[src/rtl/fetch_pkg.sv]
// Shared fetch-stage types and constants; the jump opcodes are also used by the hazard unit.
package fetch_pkg;

    typedef enum logic [1:0] {
        REQ   = 2'd0,
        WAIT  = 2'd1,
        HOLD  = 2'd2,
        DRAIN = 2'd3
    } fetch_state_e;

    localparam logic [31:0] NOP_INSN = 32'h0000_0013;
    localparam int unsigned PC_STEP  = 4;

    localparam logic [6:0] OPC_JAL  = 7'b110_1111;
    localparam logic [6:0] OPC_JALR = 7'b110_0111;

    function automatic logic is_jump(input logic [6:0] opcode);
        return (opcode == OPC_JAL) || (opcode == OPC_JALR);
    endfunction

endpackage

[src/rtl/fetch_hold_buf.sv]
// One-entry {pc, insn} buffer that parks a response while IF/ID is not accepting.
module fetch_hold_buf
    import fetch_pkg::*;
#(
    parameter int AWIDTH = 32,
    parameter int DWIDTH = 32
) (
    input  logic              clk,
    input  logic              reset,
    input  logic              load,
    input  logic              clear,
    input  logic [AWIDTH-1:0] load_pc,
    input  logic [DWIDTH-1:0] load_insn,
    output logic              valid,
    output logic [AWIDTH-1:0] pc,
    output logic [DWIDTH-1:0] insn
);

    // clear wins so a redirect can never leave a wrong-path instruction parked
    always_ff @(posedge clk or posedge reset) begin
        if (reset) begin
            valid <= 1'b0;
            pc    <= '0;
            insn  <= DWIDTH'(NOP_INSN);
        end else if (clear) begin
            valid <= 1'b0;
        end else if (load) begin
            valid <= 1'b1;
            pc    <= load_pc;
            insn  <= load_insn;
        end
    end

endmodule

[src/rtl/fetch_unit.sv]
// IF stage: PC register, single-outstanding imem request FSM, redirect handling and IF/ID register.
//
// state | meaning
// REQ   | ready to issue a request at f_pc (suppressed by stall_if)
// WAIT  | request accepted, response pending on the correct path
// HOLD  | response parked in the hold buffer until IF/ID accepts it
// DRAIN | request pending on a wrong path; its response is discarded
module fetch_unit
    import fetch_pkg::*;
#(
    parameter int                AWIDTH   = 32,
    parameter int                DWIDTH   = 32,
    parameter logic [AWIDTH-1:0] BASEADDR = 32'h0100_0000,
    parameter logic [DWIDTH-1:0] NOP      = NOP_INSN
) (
    input  logic              clk,
    input  logic              reset,
    input  logic              stall_if,
    input  logic              ifid_wren,
    input  logic              ifid_flush,
    input  logic              redirect_valid,
    input  logic [AWIDTH-1:0] redirect_pc,
    output logic              imem_req_valid,
    output logic [AWIDTH-1:0] imem_req_addr,
    input  logic              imem_req_ready,
    input  logic              imem_rsp_valid,
    input  logic [DWIDTH-1:0] imem_rsp_data,
    output logic [AWIDTH-1:0] f_pc,
    output logic [AWIDTH-1:0] d_pc,
    output logic [DWIDTH-1:0] d_insn,
    output logic              d_valid
);

    fetch_state_e      state, state_n;
    logic [AWIDTH-1:0] pc_n;
    logic              req_valid;
    logic              req_fire;
    logic              buf_load, buf_clear;
    logic              buf_valid;
    logic [AWIDTH-1:0] buf_pc;
    logic [DWIDTH-1:0] buf_insn;
    logic              insn_avail;
    logic [AWIDTH-1:0] avail_pc;
    logic [DWIDTH-1:0] avail_insn;

    fetch_hold_buf #(
        .AWIDTH (AWIDTH),
        .DWIDTH (DWIDTH)
    ) u_hold_buf (
        .clk       (clk),
        .reset     (reset),
        .load      (buf_load),
        .clear     (buf_clear),
        .load_pc   (f_pc),
        .load_insn (imem_rsp_data),
        .valid     (buf_valid),
        .pc        (buf_pc),
        .insn      (buf_insn)
    );

    always_ff @(posedge clk or posedge reset) begin
        if (reset) begin
            state <= REQ;
            f_pc  <= BASEADDR;
        end else begin
            state <= state_n;
            f_pc  <= pc_n;
        end
    end

    always_comb begin
        state_n   = state;
        pc_n      = f_pc;
        req_valid = 1'b0;
        req_fire  = 1'b0;
        buf_load  = 1'b0;
        buf_clear = 1'b0;
        case (state)
            REQ: begin
                req_valid = ~stall_if;
                req_fire  = req_valid & imem_req_ready;
                if (req_fire) state_n = WAIT;
            end
            WAIT: begin
                if (imem_rsp_valid) begin
                    pc_n = f_pc + AWIDTH'(PC_STEP);
                    if (ifid_wren) begin
                        state_n = REQ;
                    end else begin
                        buf_load = 1'b1;
                        state_n  = HOLD;
                    end
                end
            end
            HOLD: begin
                if (ifid_wren) begin
                    buf_clear = 1'b1;
                    state_n   = REQ;
                end
            end
            DRAIN: begin
                if (imem_rsp_valid) state_n = REQ;
            end
            default: state_n = REQ;
        endcase

        // a redirect wins over everything; stay in DRAIN while a request is still in flight
        if (redirect_valid) begin
            pc_n      = redirect_pc;
            buf_load  = 1'b0;
            buf_clear = 1'b1;
            if (((state == WAIT || state == DRAIN) && !imem_rsp_valid) || req_fire)
                state_n = DRAIN;
            else
                state_n = REQ;
        end
    end

    assign imem_req_valid = req_valid & ~reset;
    assign imem_req_addr  = f_pc;

    assign insn_avail = ~redirect_valid &
                        (((state == WAIT) & imem_rsp_valid) | ((state == HOLD) & buf_valid));
    assign avail_pc   = (state == HOLD) ? buf_pc   : f_pc;
    assign avail_insn = (state == HOLD) ? buf_insn : imem_rsp_data;

    always_ff @(posedge clk or posedge reset) begin
        if (reset) begin
            d_pc    <= BASEADDR;
            d_insn  <= NOP;
            d_valid <= 1'b0;
        end else if (ifid_flush) begin
            d_insn  <= NOP;
            d_valid <= 1'b0;
        end else if (ifid_wren) begin
            if (insn_avail) begin
                d_pc    <= avail_pc;
                d_insn  <= avail_insn;
                d_valid <= 1'b1;
            end else begin
                d_insn  <= NOP;
                d_valid <= 1'b0;
            end
        end
    end

endmodule

[config.mk]
export PLATFORM = ihp-sg13g2
export DESIGN_NAME = fetch_unit
export DESIGN_NICKNAME = d
export VERILOG_FILES = /design/src/rtl/fetch_pkg.sv /design/src/rtl/fetch_hold_buf.sv /design/src/rtl/fetch_unit.sv
export SDC_FILE = /design/constraint.sdc
export NUM_CORES = 1
export LEC_CHECK = 0
export BUFFER_PORTS_ARGS = -buffer_cell sg13g2_buf_2
export CORE_ASPECT_RATIO = 2
export CORE_UTILIZATION = 30
export DETAILED_ROUTE_END_ITERATION = 10
export RECOVER_POWER = 50
export SYNTH_ARGS = -nofsm -noshare
export SYNTH_HDL_FRONTEND = slang
export SYNTH_SLANG_ARGS = --single-unit
[constraint.sdc]
create_clock -name clk -period 5.2 [get_ports clk]
set_clock_uncertainty 0.05 [all_clocks]
set_input_delay 0.26 -clock clk [delete_from_list [all_inputs] [get_ports clk]]
set_output_delay 0.26 -clock clk [all_outputs]
set_load 0.1 [all_outputs]
== Word level (Yosys, flattened, before mapping) ==
Index checks and enable logic that the tools add are counted.

* Reduce and logical (&&, ||, !) cells: 13
* Eq/ne operators: 7
* Bitwise gates (word level): 11
* Add/subtract/negate cells: 1
* Mux-type cells: 30

{| class="wikitable"
|+ Operators with widths
! kind !! number
|-
| $mux W32 || 8
|-
| $add A32 B3 Y32 const B || 1
|-
| $mux W1 || 14
|-
| $mux W2 || 7
|-
| $ne A3 B3 Y1 const B || 4
|-
| $pmux W2 S4 || 1
|-
| $reduce_bool A2 Y1 || 4
|-
| $and A1 B1 Y1 || 5
|-
| $not A1 Y1 || 5
|-
| $eq A2 B2 Y1 const B || 2
|-
| $reduce_and A2 Y1 || 2
|-
| $reduce_and A4 Y1 || 1
|-
| $reduce_and A3 Y1 || 1
|-
| $eq A2 B1 Y1 const B || 1
|-
| $logic_not A2 Y1 || 1
|-
| $logic_or A1 B1 Y1 || 2
|-
| $logic_and A1 B1 Y1 || 1
|-
| $logic_not A1 Y1 || 1
|-
| $or A1 B1 Y1 || 1
|}

* Output and inout bits: 130
* Logic and storage cells: 70
* Bits of input ports: 72
* Flip-flop bits (word level): 164

== Logic depth before layout (Yosys ltp) ==
Gate-level depths: netlist (run 1).

* Word-level depth: 7
* Depth in mapped cells: 8
* Gate-level depth less buffers: 5

== Hierarchy ==
Synthesis (run 1) repeated with hierarchy kept, for this count alone.

* Cell total of the unflattened synthesis: 721
* Area total of the unflattened synthesis: 14866.8 um2

{| class="wikitable"
|+ By module, submodules not included
! module !! instances !! area each (um2) !! seq. area each (um2) !! cells an instance
|-
| fetch_unit || 1 || 10160.2 || 4849.9 || 575
|-
| fetch_hold_buf || 1 || 4706.6 || 3184.3 || 146
|}

== Worst setup path after synthesis (run 1) ==
OpenSTA, ideal clock, no wires.

* Path kind: input to output
* Start point: input port reset
* End point: output port imem_req_valid
* Buffers on the path: 0
* Data required time: 4890 ps
* Setup slack: 1586 ps
* Cell stages on the path: 2
* Arrival: 3304 ps
* Cells stage by stage: inv_1 -> and2_1

* Longest elaborated chain between the ends: 2

{| class="wikitable"
|+ RTL lines
! item !! line !! text
|-
| start: declaration || fetch_unit.sv:17 || <nowiki>input logic reset,</nowiki>
|-
| $not A1 Y1 || fetch_unit.sv:119 || <nowiki>assign imem_req_valid = req_valid & ~reset;</nowiki>
|-
| $and A1 B1 Y1 || fetch_unit.sv:119 ||
|-
| end: declaration || fetch_unit.sv:23 || <nowiki>output logic imem_req_valid,</nowiki>
|}

Every way passes these cells.

== Final worst setup path (run 1) ==
* Start point: register state[1]
* End point: register u_hold_buf.insn[9]

* Longest elaborated chain between the ends: 5
* Elaborated cells on any way between the ends: 8
* Those cells by class: 2 x eq/ne; 4 x mux; 1 x bitwise; 1 x reduce/logical

{| class="wikitable"
|+ RTL lines
! item !! line !! text
|-
| start: declaration || fetch_unit.sv:34 || <nowiki>fetch_state_e state, state_n;</nowiki>
|-
| start signal: assignment || fetch_unit.sv:66 || <nowiki>state <= state_n;</nowiki>
|-
| $eq A2 B2 Y1 || fetch_unit.sv:78 || <nowiki>case (state)</nowiki>
|-
| $mux W1 || fetch_unit.sv:78 ||
|-
| $mux W1 || fetch_unit.sv:108 || <nowiki>if (redirect_valid) begin</nowiki>
|-
| $not A1 Y1 (no source line) || -- ||
|-
| $reduce_and A2 Y1 (no source line) * || -- ||
|-
| end signal: assignment || fetch_hold_buf.sv:24 || <nowiki>insn <= DWIDTH'(NOP_INSN);</nowiki>
|-
| end signal: assignment || fetch_hold_buf.sv:30 || <nowiki>insn <= load_insn;</nowiki>
|-
| end: declaration || fetch_hold_buf.sv:16 || <nowiki>output logic [DWIDTH-1:0] insn</nowiki>
|}

Every way passes the cells marked *; elsewhere a longest branch is shown, timed or not.
A chain may end at the register's enable or synchronous reset.

==> results of run 1 <==
-- logic make-up after synthesis --
kind of cell              share of synthesized area
and+or+nand+nor                               0.114
DFF                                           0.575
AOI/OAI and AO/OA                            0.0811
muxes                                         0.139
buffers and inverters                        0.0596
xor gates and xnor gates                     0.0301
-- per-layer routing --
metal	routed length (µm)	up-vias	global-route usage
Metal5	0	-	0
Metal4	454	0	0
Metal3	13300	54	0.0980
Metal1	-	3004	-
Metal2	17200	2638	0.173
-- registers in the layout, summed over array words and instances (netlist names) --
register	flops
d_insn	32
d_pc	32
f_pc	32
u_hold_buf.insn	32
u_hold_buf.pc	32
state	2
d_valid	1
u_hold_buf.valid	1
-- critical path: cells and delay by family, from the launching register on --
family / cells / cell delay, ns
flops: 1 / 0.21
buf+inv: 3 / 0.75
mux: 1 / 0.21
simple gates: 3 / 0.79
-- path summary, 6_finish.rpt --
kind	start	end	slack, ns	cells past startpoint
worst max-delay path	state[1]$_DFFE_PP0P_	u_hold_buf.insn[9]$_DFFE_PP0P_	3.06	7
worst min-delay path	imem_rsp_data[0]	u_hold_buf.insn[0]$_DFFE_PP1P_	0.07	2
worst max register to register	state[1]$_DFFE_PP0P_	u_hold_buf.insn[9]$_DFFE_PP0P_	3.06	7
worst min register to register	d_insn[28]$_DFFE_PP0P_	d_insn[28]$_DFFE_PP0P_	0.23	2
max in group asynchronous	reset	f_pc[3]$_DFFE_PP0P_	3.70	7
min in group asynchronous	reset	u_hold_buf.insn[23]$_DFFE_PP0P_	0.36	3
-- power by group through the flow --
stage / logic, mW / clock network, mW / registers [mW]
after floorplan: 0.403 / 0 / 2.59
after global placement: 0.909 / 0 / 2.27
after detailed placement: 0.919 / 0 / 2.28
after CTS: 0.922 / 1.88 / 2.27
after global routing: 0.939 / 1.94 / 2.29
final: 0.884 / 1.86 / 2.26
-- area by class of cell --
class | count | area, µm²
Fill cell | 2876 | 28400
Sequential cell | 164 | 8030
Multi-Input combinational cell | 447 | 5100
Clock buffer | 49 | 2220
Timing Repair Buffer | 282 | 2190
Inverter | 9 | 49.0
Clock inverter | 4 | 21.8
-- Yosys cell counts (all sizes together), types with 6 or more instances --
cell	instances
nand3	15
nor2	10
xor2	19
inv	9
nand2	90
and2	39
o21ai	79
a21oi	43
dfrbpq	164
nand4	8
nor4	6
mux2	107
xnor2	10
buf	86
-- placed cells by master (no fill, tap or decap), drive strengths merged, types with 2 or more instances in the layout --
| cell type | n |
|---|---|
| nor3 | 3 |
| nor4 | 6 |
| nor2 | 10 |
| buf | 331 |
| inv | 13 |
| or2 | 2 |
| o21ai | 79 |
| and2 | 39 |
| nor2b | 4 |
| and3 | 3 |
| nand3 | 15 |
| or4 | 2 |
| mux2 | 107 |
| xor2 | 19 |
| xnor2 | 10 |
| a21o | 2 |
| nand2 | 90 |
| nand2b | 3 |
| nand4 | 8 |
| dfrbpq | 164 |
| a21oi | 43 |
==> results.py, run 1 <==
metrics = {
    "cells_and_area": {
        "fin_cells": 955,
        "syn_to_final_growth_pct": 26.1,
        "fin_util": 0.383,
        "nNetsFinal": 1025,
        "drive_gt1_frac": 0.140,
        "diodes": 0,
        "design_area_um2": 17600,
    },
    "clocking": {
        "cts_tree": "built",
        "cts.clk_slew.worst_paths_ns": 0.02,
        "cts_made_buffers": 49,
        "clk_latency_ns": 0.29,
        "cts_root_buf": "buf_16",
        "holdBufCountCts": 0,
        "htree_num_levels": 5,
        "cts_buffer_depth": 3,
        "cts_setup_buffers": 0,
        "cts.sinks": 164,
        "cts_resized": 0,
    },
    "drt": {
        "wl_um": 30900,
        "drc": 0,
        "firstDrtPassIters": 4,
        "avgViaCountPerCell": 5.96,
        "num_vias": 5696,
        "ant_nets": 0,
        "wl_per_cell_um": 32.3,
        "drt_iter0_drc": 293,
    },
    "run_status": {
        "status": "complete, but fails checks",
        "violations": "fanout limit",
    },
    "power": {
        "power_leakage_nw": 1890,
        "ir_drop_v": 0.00306,
        "swShare": 0.249,
        "p_int_mw": 3.76,
        "clockPowerShare": 0.372,
        "switchingPower_mw": 1.25,
        "comb_power_share": 0.177,
        "power.density_nw_per_um2": 284,
        "sequentialPowerShare": 0.452,
        "fin_total_pwr_mw": 5.01,
    },
    "worst_hold_path": {
        "hp-class": "input pin to flop",
    },
    "timing": {
        "slew_viol_final": 0,
        "drv_fanout": 1,
        "hold_viol_final": 0,
        "finalSetupViolations": 0,
        "whs_ns": 0.0743,
        "fmax_mhz": 468,
        "setup_ws_ns": 3.06,
        "fin_setup_tns_ns": 0,
        "rsz0062_at_grt": "false",
        "tightest_slew_ns": 0.536,
        "period_share": 0.411,
        "post-route-min-period_ns": 2.14,
        "relSlewSlack": 0.786,
    },
    "yosys": {
        "yosys_register_bits": 164,
        "synthCells": 706,
        "synth_warnings": 1,
        "synth_flop_cell": "dfrbpq_1",
        "yosysTopAreaCell": "dfrbpq_1",
        "synth_nets": 778,
        "synth_top_area_frac": 0.575,
        "syn_area_um2": 14000,
        "synth_cell_types": 30,
        "synth.yosys.seq_area_share": 0.575,
        "avgSynthCellArea_um2": 19.8,
        "ys_top_cells_by_area": "dfrbpq_1, mux2_1, o21ai_1",
    },
    "critical_path": {
        "crit_top_cell": "buf_1",
        "critPathMaxFanout": 8,
        "worstPathCellList": "nand3b_1 > nand2b_1 > nor2_1 > buf_1 > buf_1 > buf_1 > mux2_1",
        "worstPathRequired_ns": 5.32,
        "cp.arrival_ns": 2.26,
        "critPathCaptureType": "flop",
        "worstSetupPathType": "flop to flop",
        "startpoint_type": "flop",
        "critPathSlowestCell": "nand3b_1",
        "max_stage_delay_ns": 0.37,
    },
    "floorplan": {
        "start_util": 0.303,
        "die-area_um2": 63800,
        "die_x_um": 188,
        "rows": 80,
        "core_um2": 46000,
        "dieHeight_um": 340,
        "io_pins": 202,
        "nWellTaps": 0,
    },
    "global_route": {
        "grt_pass1_wl_um": 46600,
        "grt_usage": 0.0658,
        "grt_max_degree": 17,
        "grt_overflow": 0,
        "grt_pass1_vias": 6112,
        "antenna_found_initial": 0,
    },
    "place": {
        "dpl_cell_area_um2": 15600,
        "pre_cts_ws_ns": 2.92,
        "dp_cells": 902,
        "place_congestion": 0.532,
        "port-buffer-count": 201,
        "dpl.hpwl_um": 24500,
    },
    "job": {
        "cap_violations": 0,
    },
}
No activity file was read; power rests on OpenSTA's default activity.
==> inputs of run 2 (changes only) <==
clock period = 2.1 ns   (was 5.2 ns; I/O delays follow)
==> run 2 against run 1 <==
The flow still finishes with violations (fanout limit); power is 150% higher; non-clock buffer count is 88 higher; global-route usage is 0.20 points higher; sequential power is 150% higher; cell area is 8.0% higher; wire length is 3.7% higher; critical path type unchanged; sequential share of layout area is 3.4 points lower; clock power is 150% higher; setup slack worse by 2.6 ns; critical path depth stayed put; via count is 6.1% higher.
==> results.py, run 2 (synthesis results as in run 1) <==
metrics = {
    "run_status": {
        "status": "complete, but fails checks",
        "violations": "fanout limit",
    },
    "timing": {
        "fin_setup_tns_ns": 0,
        "tightest_slew_ns": 0.467,
        "post-route-min-period_ns": 1.68,
        "hold_viol_final": 0,
        "slew_viol_final": 0,
        "finalSetupViolations": 0,
        "drv_fanout": 1,
        "period_share": 0.802,
        "rsz0062_at_grt": "false",
        "fmax_mhz": 593,
        "relSlewSlack": 0.814,
    },
    "cells_and_area": {
        "drive_gt1_frac": 0.193,
        "fin_cells": 1043,
        "final_common_cell": "dfrbpq_1",
        "nNetsFinal": 1113,
        "diodes": 0,
        "mostFrequentLayoutCells": "dfrbpq_1, buf_1, buf_2, mux2_1, nand2_1",
        "fin_util": 0.413,
        "syn_to_final_growth_pct": 36.2,
    },
    "critical_path": {
        "cp.arrival_ns": 1.79,
        "reg2reg_depth": 7,
        "crit_buf_inv": 2,
        "cp_top_family": "simple AND/OR/NAND/NOR gates",
        "critPathSlowestCell": "nand4_1",
        "worstPathCellList": "nand4_1 > nor4_1 > buf_1 > buf_1 > nand3_1 > xor2_1 > o21ai_1",
        "worstPathRequired_ns": 2.20,
        "worstSetupPathType": "flop to flop",
        "crit_top_cell": "buf_1",
        "regToRegEndpoint": "f_pc[15]$_DFFE_PP0P_",
        "critPathCaptureType": "flop",
        "r2r_slack_ns": 0.42,
        "r2r_start": "f_pc[11]$_DFFE_PP0P_",
        "startpoint_type": "flop",
        "cp.depth": 7,
        "critPathMaxFanout": 7,
        "max_stage_delay_ns": 0.27,
    },
    "floorplan": {
        "die_x_um": 188,
        "nWellTaps": 0,
        "core_um2": 46000,
        "start_util": 0.303,
        "die-area_um2": 63800,
        "dieHeight_um": 340,
        "io_pins": 202,
        "rows": 80,
    },
    "power": {
        "swShare": 0.248,
        "ir_drop_v": 0.00601,
        "power_leakage_nw": 1850,
        "switchingPower_mw": 3.10,
        "fin_total_pwr_mw": 12.5,
        "clockPowerShare": 0.368,
        "sequentialPowerShare": 0.447,
        "comb_power_share": 0.184,
        "p_int_mw": 9.41,
        "power.density_nw_per_um2": 658,
    },
    "worst_hold_path": {
        "hp-class": "input pin to flop",
        "hold_end": "u_hold_buf.valid$_DFFE_PP0P_",
        "hold_depth": 4,
        "holdCritStartpoint": "ifid_wren",
    },
    "global_route": {
        "antenna_found_initial": 0,
        "grt_max_degree": 17,
        "grt_overflow": 0,
        "grt_pass1_wl_um": 48400,
        "grt_usage": 0.0678,
        "grt_pass1_vias": 6470,
    },
    "drt": {
        "firstDrtPassIters": 4,
        "wl_um": 32000,
        "drc": 0,
        "drt_iter0_drc": 284,
        "num_vias": 6042,
        "wl_per_cell_um": 30.7,
        "avgViaCountPerCell": 5.79,
        "ant_nets": 0,
    },
    "clocking": {
        "cts_root_buf": "buf_16",
        "cts_buffer_depth": 3,
        "cts_setup_buffers": 0,
        "cts.clk_slew.worst_paths_ns": 0.02,
        "cts_tree": "built",
        "cts.sinks": 164,
        "htree_num_levels": 5,
        "clk_latency_ns": 0.29,
        "cts_made_buffers": 49,
    },
    "place": {
        "port-buffer-count": 201,
        "dp_cells": 923,
        "dpl.hpwl_um": 24800,
        "place_congestion": 0.537,
    },
    "job": {
        "cap_violations": 0,
    },
}
run 2: changes by cell type in the layout (fill, tap and decap cells not counted):
| cell | before | now |
|---|---|---|
| buf_1 | 203 | 157 |
| buf_2 | 79 | 141 |
| buf_4 | 0 | 4 |
| buf_8 | 0 | 1 |
| dlygate4sd3_1 | 0 | 67 |
run 2: layout make-up:
| type | count | area (µm²) |
|---|---|---|
| Inverter | 9 | 49.0 |
| Clock buffer | 49 | 2220 |
| Sequential cell | 164 | 8030 |
| Multi-Input combinational cell | 447 | 5100 |
| Fill cell | 2727 | 27000 |
| Timing Repair Buffer | 370 | 3590 |
| Clock inverter | 4 | 21.8 |
run 2: how the worst max path moves through the flow:
stage / startpoint / endpoint / slack (ns)
after detailed placement: f_pc[11]$_DFFE_PP0P_ / f_pc[18]$_DFFE_PP0P_ / 0.42
after CTS: f_pc[11]$_DFFE_PP0P_ / f_pc[18]$_DFFE_PP0P_ / 0.40
after global placement: f_pc[11]$_DFFE_PP0P_ / f_pc[18]$_DFFE_PP0P_ / 0.31
final: f_pc[11]$_DFFE_PP0P_ / f_pc[15]$_DFFE_PP0P_ / 0.42
after floorplan: reset / imem_req_valid / 0.09
after global routing: f_pc[11]$_DFFE_PP0P_ / f_pc[18]$_DFFE_PP0P_ / 0.25
run 2: stage by stage:
step           hold WS, ns  setup slack, ns  area [µm²]
2_1_floorplan        0.136           0.0891       14000
3_3_place_gp         0.212            0.312       15800
3_5_place_dp         0.217            0.422       15800
4_1_cts             0.0256            0.400       19100
5_1_grt             0.0662            0.246       19000
6_report            0.0908            0.415       19000
run 2: layer usage:
layer	part of all wire	vias up	GRT usage	wire [µm]
Metal1	-	3187	-	-
Metal2	0.57	2791	0.181	18200
Metal3	0.42	64	0.0996	13400
Metal4	0.013	0	0	428
Metal5	0	-	0	0
run 2: repair_timing:
action | CTS | global route
setup endpoints to repair | 0 | 0
resized for setup | 0 | 0
hold endpoints to repair | 98 | 0
hold buffers | 67 | 0
run 2: power by group through the flow:
stage	registers (mW)	clock network, mW	logic [mW]
after floorplan	6.39	0	0.999
after detailed placement	5.64	0	2.29
after CTS	5.61	4.66	2.37
after global placement	5.63	0	2.26
after global routing	5.67	4.81	2.44
final	5.60	4.61	2.31
run 2: worst reg2reg max path, stage by stage, from the launching register on:
cell and delay [ns]:
dfrbpq_1 0.26, nand4_1 0.27, nor4_1 0.21, buf_1 0.22, buf_1 0.18, nand3_1 0.14, xor2_1 0.14, o21ai_1 0.10
==> inputs of run 3 (changes only) <==
clock period = 1.8 ns   (was 2.1 ns; I/O delays follow)
==> run 3 against run 2 <==
Cell area up 0.12%; sequential power up 16%; setup slack worse by 0.19 ns; non-clock buffer count up 3; critical endpoint is now f_pc[22]$_DFFE_PP0P_; via count up 0.89%; the run still ends with fanout limit unresolved.
==> results.py, run 3 (synthesis results as in run 1) <==
metrics = {
    "global_route": {
        "grt_usage": 0.0699,
        "grt_pass1_vias": 6414,
        "grt_pass1_wl_um": 49100,
        "grt_max_degree": 17,
        "grt_overflow": 0,
        "antenna_found_initial": 0,
    },
    "clocking": {
        "cts.sinks": 164,
        "cts_tree": "built",
        "cts_buffer_depth": 3,
        "clk_latency_ns": 0.30,
        "htree_num_levels": 5,
        "cts_root_buf": "buf_16",
        "cts_made_buffers": 49,
        "cts.clk_slew.worst_paths_ns": 0.02,
        "cts_setup_buffers": 0,
    },
    "critical_path": {
        "critPathSlowestCell": "dfrbpq_1",
        "cp.depth": 7,
        "startpoint_type": "flop",
        "worstPathRequired_ns": 1.92,
        "max_stage_delay_ns": 0.26,
        "critPathCaptureType": "flop",
        "worstPathCellList": "nand4_1 > nor4_1 > buf_1 > buf_1 > nand4_1 > xnor2_1 > o21ai_1",
        "worstSetupPathType": "flop to flop",
        "crit_buf_inv": 2,
        "reg2reg_depth": 7,
        "cp_top_family": "simple AND/OR/NAND/NOR gates",
        "cp.arrival_ns": 1.70,
        "critPathMaxFanout": 8,
    },
    "drt": {
        "wl_per_cell_um": 31.8,
        "wl_um": 33300,
        "drt_iter0_drc": 295,
        "drc": 0,
        "ant_nets": 0,
        "avgViaCountPerCell": 5.83,
        "num_vias": 6096,
        "firstDrtPassIters": 4,
    },
    "floorplan": {
        "dieHeight_um": 340,
        "nWellTaps": 0,
        "rows": 80,
        "io_pins": 202,
        "core_um2": 46000,
        "die-area_um2": 63800,
        "start_util": 0.303,
        "die_x_um": 188,
    },
    "timing": {
        "fin_setup_tns_ns": 0,
        "fmax_mhz": 634,
        "period_share": 0.876,
        "drv_fanout": 1,
        "hold_viol_final": 0,
        "finalSetupViolations": 0,
        "relSlewSlack": 0.805,
        "post-route-min-period_ns": 1.58,
        "slew_viol_final": 0,
        "rsz0062_at_grt": "false",
        "tightest_slew_ns": 0.488,
    },
    "cells_and_area": {
        "nNetsFinal": 1116,
        "mostFrequentLayoutCells": "dfrbpq_1, buf_1, buf_2, mux2_1, nand2_1",
        "final_common_cell": "dfrbpq_1",
        "fin_util": 0.414,
        "fill_cells": 2773,
        "diodes": 0,
        "drive_gt1_frac": 0.192,
        "syn_to_final_growth_pct": 36.4,
        "fin_cells": 1046,
    },
    "power": {
        "p_int_mw": 11.0,
        "power_leakage_nw": 1840,
        "power.density_nw_per_um2": 769,
        "ir_drop_v": 0.00591,
        "comb_power_share": 0.187,
        "swShare": 0.250,
        "clockPowerShare": 0.369,
        "sequentialPowerShare": 0.445,
        "switchingPower_mw": 3.66,
    },
    "worst_hold_path": {
        "hold_depth": 4,
        "hp-class": "input pin to flop",
    },
    "place": {
        "port-buffer-count": 201,
        "place_congestion": 0.520,
        "dp_cells": 925,
        "dpl.hpwl_um": 25700,
    },
    "run_status": {
        "violations": "fanout limit",
        "status": "complete, but fails checks",
    },
    "job": {
        "cap_violations": 0,
    },
}
run 3: cell types whose count changed in the layout (fill, tap and decap cells not counted):
cell,change
buf_4,-4
dlygate4sd3_1,+1
buf_2,+3
buf_1,+2
buf_8,+1
run 3: what timing repair did:
action / CTS / global route
endpoints found under the hold margin: 98 / 0
hold buffers: 68 / 0
resized for setup: 0 / 0
run 3: final cells by class:
type	instances	area, µm²	area share
clock buffers	49	2220	0.117
clock inverters	4	21.8	0.00114
inverters	9	49.0	0.00257
multi-input cells	447	5100	0.268
flip-flops and latches	164	8030	0.422
repair buffers	373	3620	0.190
run 3: power groups by stage:
stage / Sequential (mW) / Combinational (mW) / Clock (mW)
2_1_floorplan: 7.45 / 1.17 / 0
3_3_place_gp: 6.53 / 2.70 / 0
3_5_place_dp: 6.55 / 2.71 / 0
4_1_cts: 6.53 / 2.81 / 5.44
5_1_grt: 6.59 / 2.89 / 5.60
6_report: 6.51 / 2.73 / 5.40
run 3: metal layers:
layer,share of wire,GRT usage,routed length [µm],vias to the layer above
Metal5,0,0,0,-
Metal4,0.013,0,435,0
Metal3,0.41,0.0990,13600,72
Metal2,0.58,0.191,19300,2826
Metal1,-,-,-,3198
run 3: worst paths after layout:
path	from	endpoint	slack (ns)
max in group asynchronous	reset	d_insn[20]$_DFFE_PP0P_	0.77
min in group asynchronous	reset	d_pc[6]$_DFFE_PP0P_	0.25
worst max register to register	f_pc[10]$_DFFE_PP0P_	f_pc[22]$_DFFE_PP0P_	0.22
worst max-delay path	f_pc[10]$_DFFE_PP0P_	f_pc[22]$_DFFE_PP0P_	0.22
worst min-delay path	ifid_wren	u_hold_buf.valid$_DFFE_PP0P_	0.06
worst min register to register	d_insn[31]$_DFFE_PP0P_	d_insn[31]$_DFFE_PP0P_	0.23
run 3: stage by stage:
stage	total power [mW]	hold WS, ns	setup slack [ns]	instance area [µm²]
finish	14.6	0.0609	0.223	19000
global route	15.1	0.0642	0.108	19000
CTS	14.8	0.0261	0.214	19200
detailed placement	9.26	0.199	0.225	15800
global placement	9.22	0.198	0.261	15800
floorplan	8.61	0.121	0.125	14000
run 3: tightest hold or removal path, stage by stage:
cell and delay (ns):
buf_2 0.08, inv_1 0.06, nand2b_1 0.07, a21oi_1 0.06
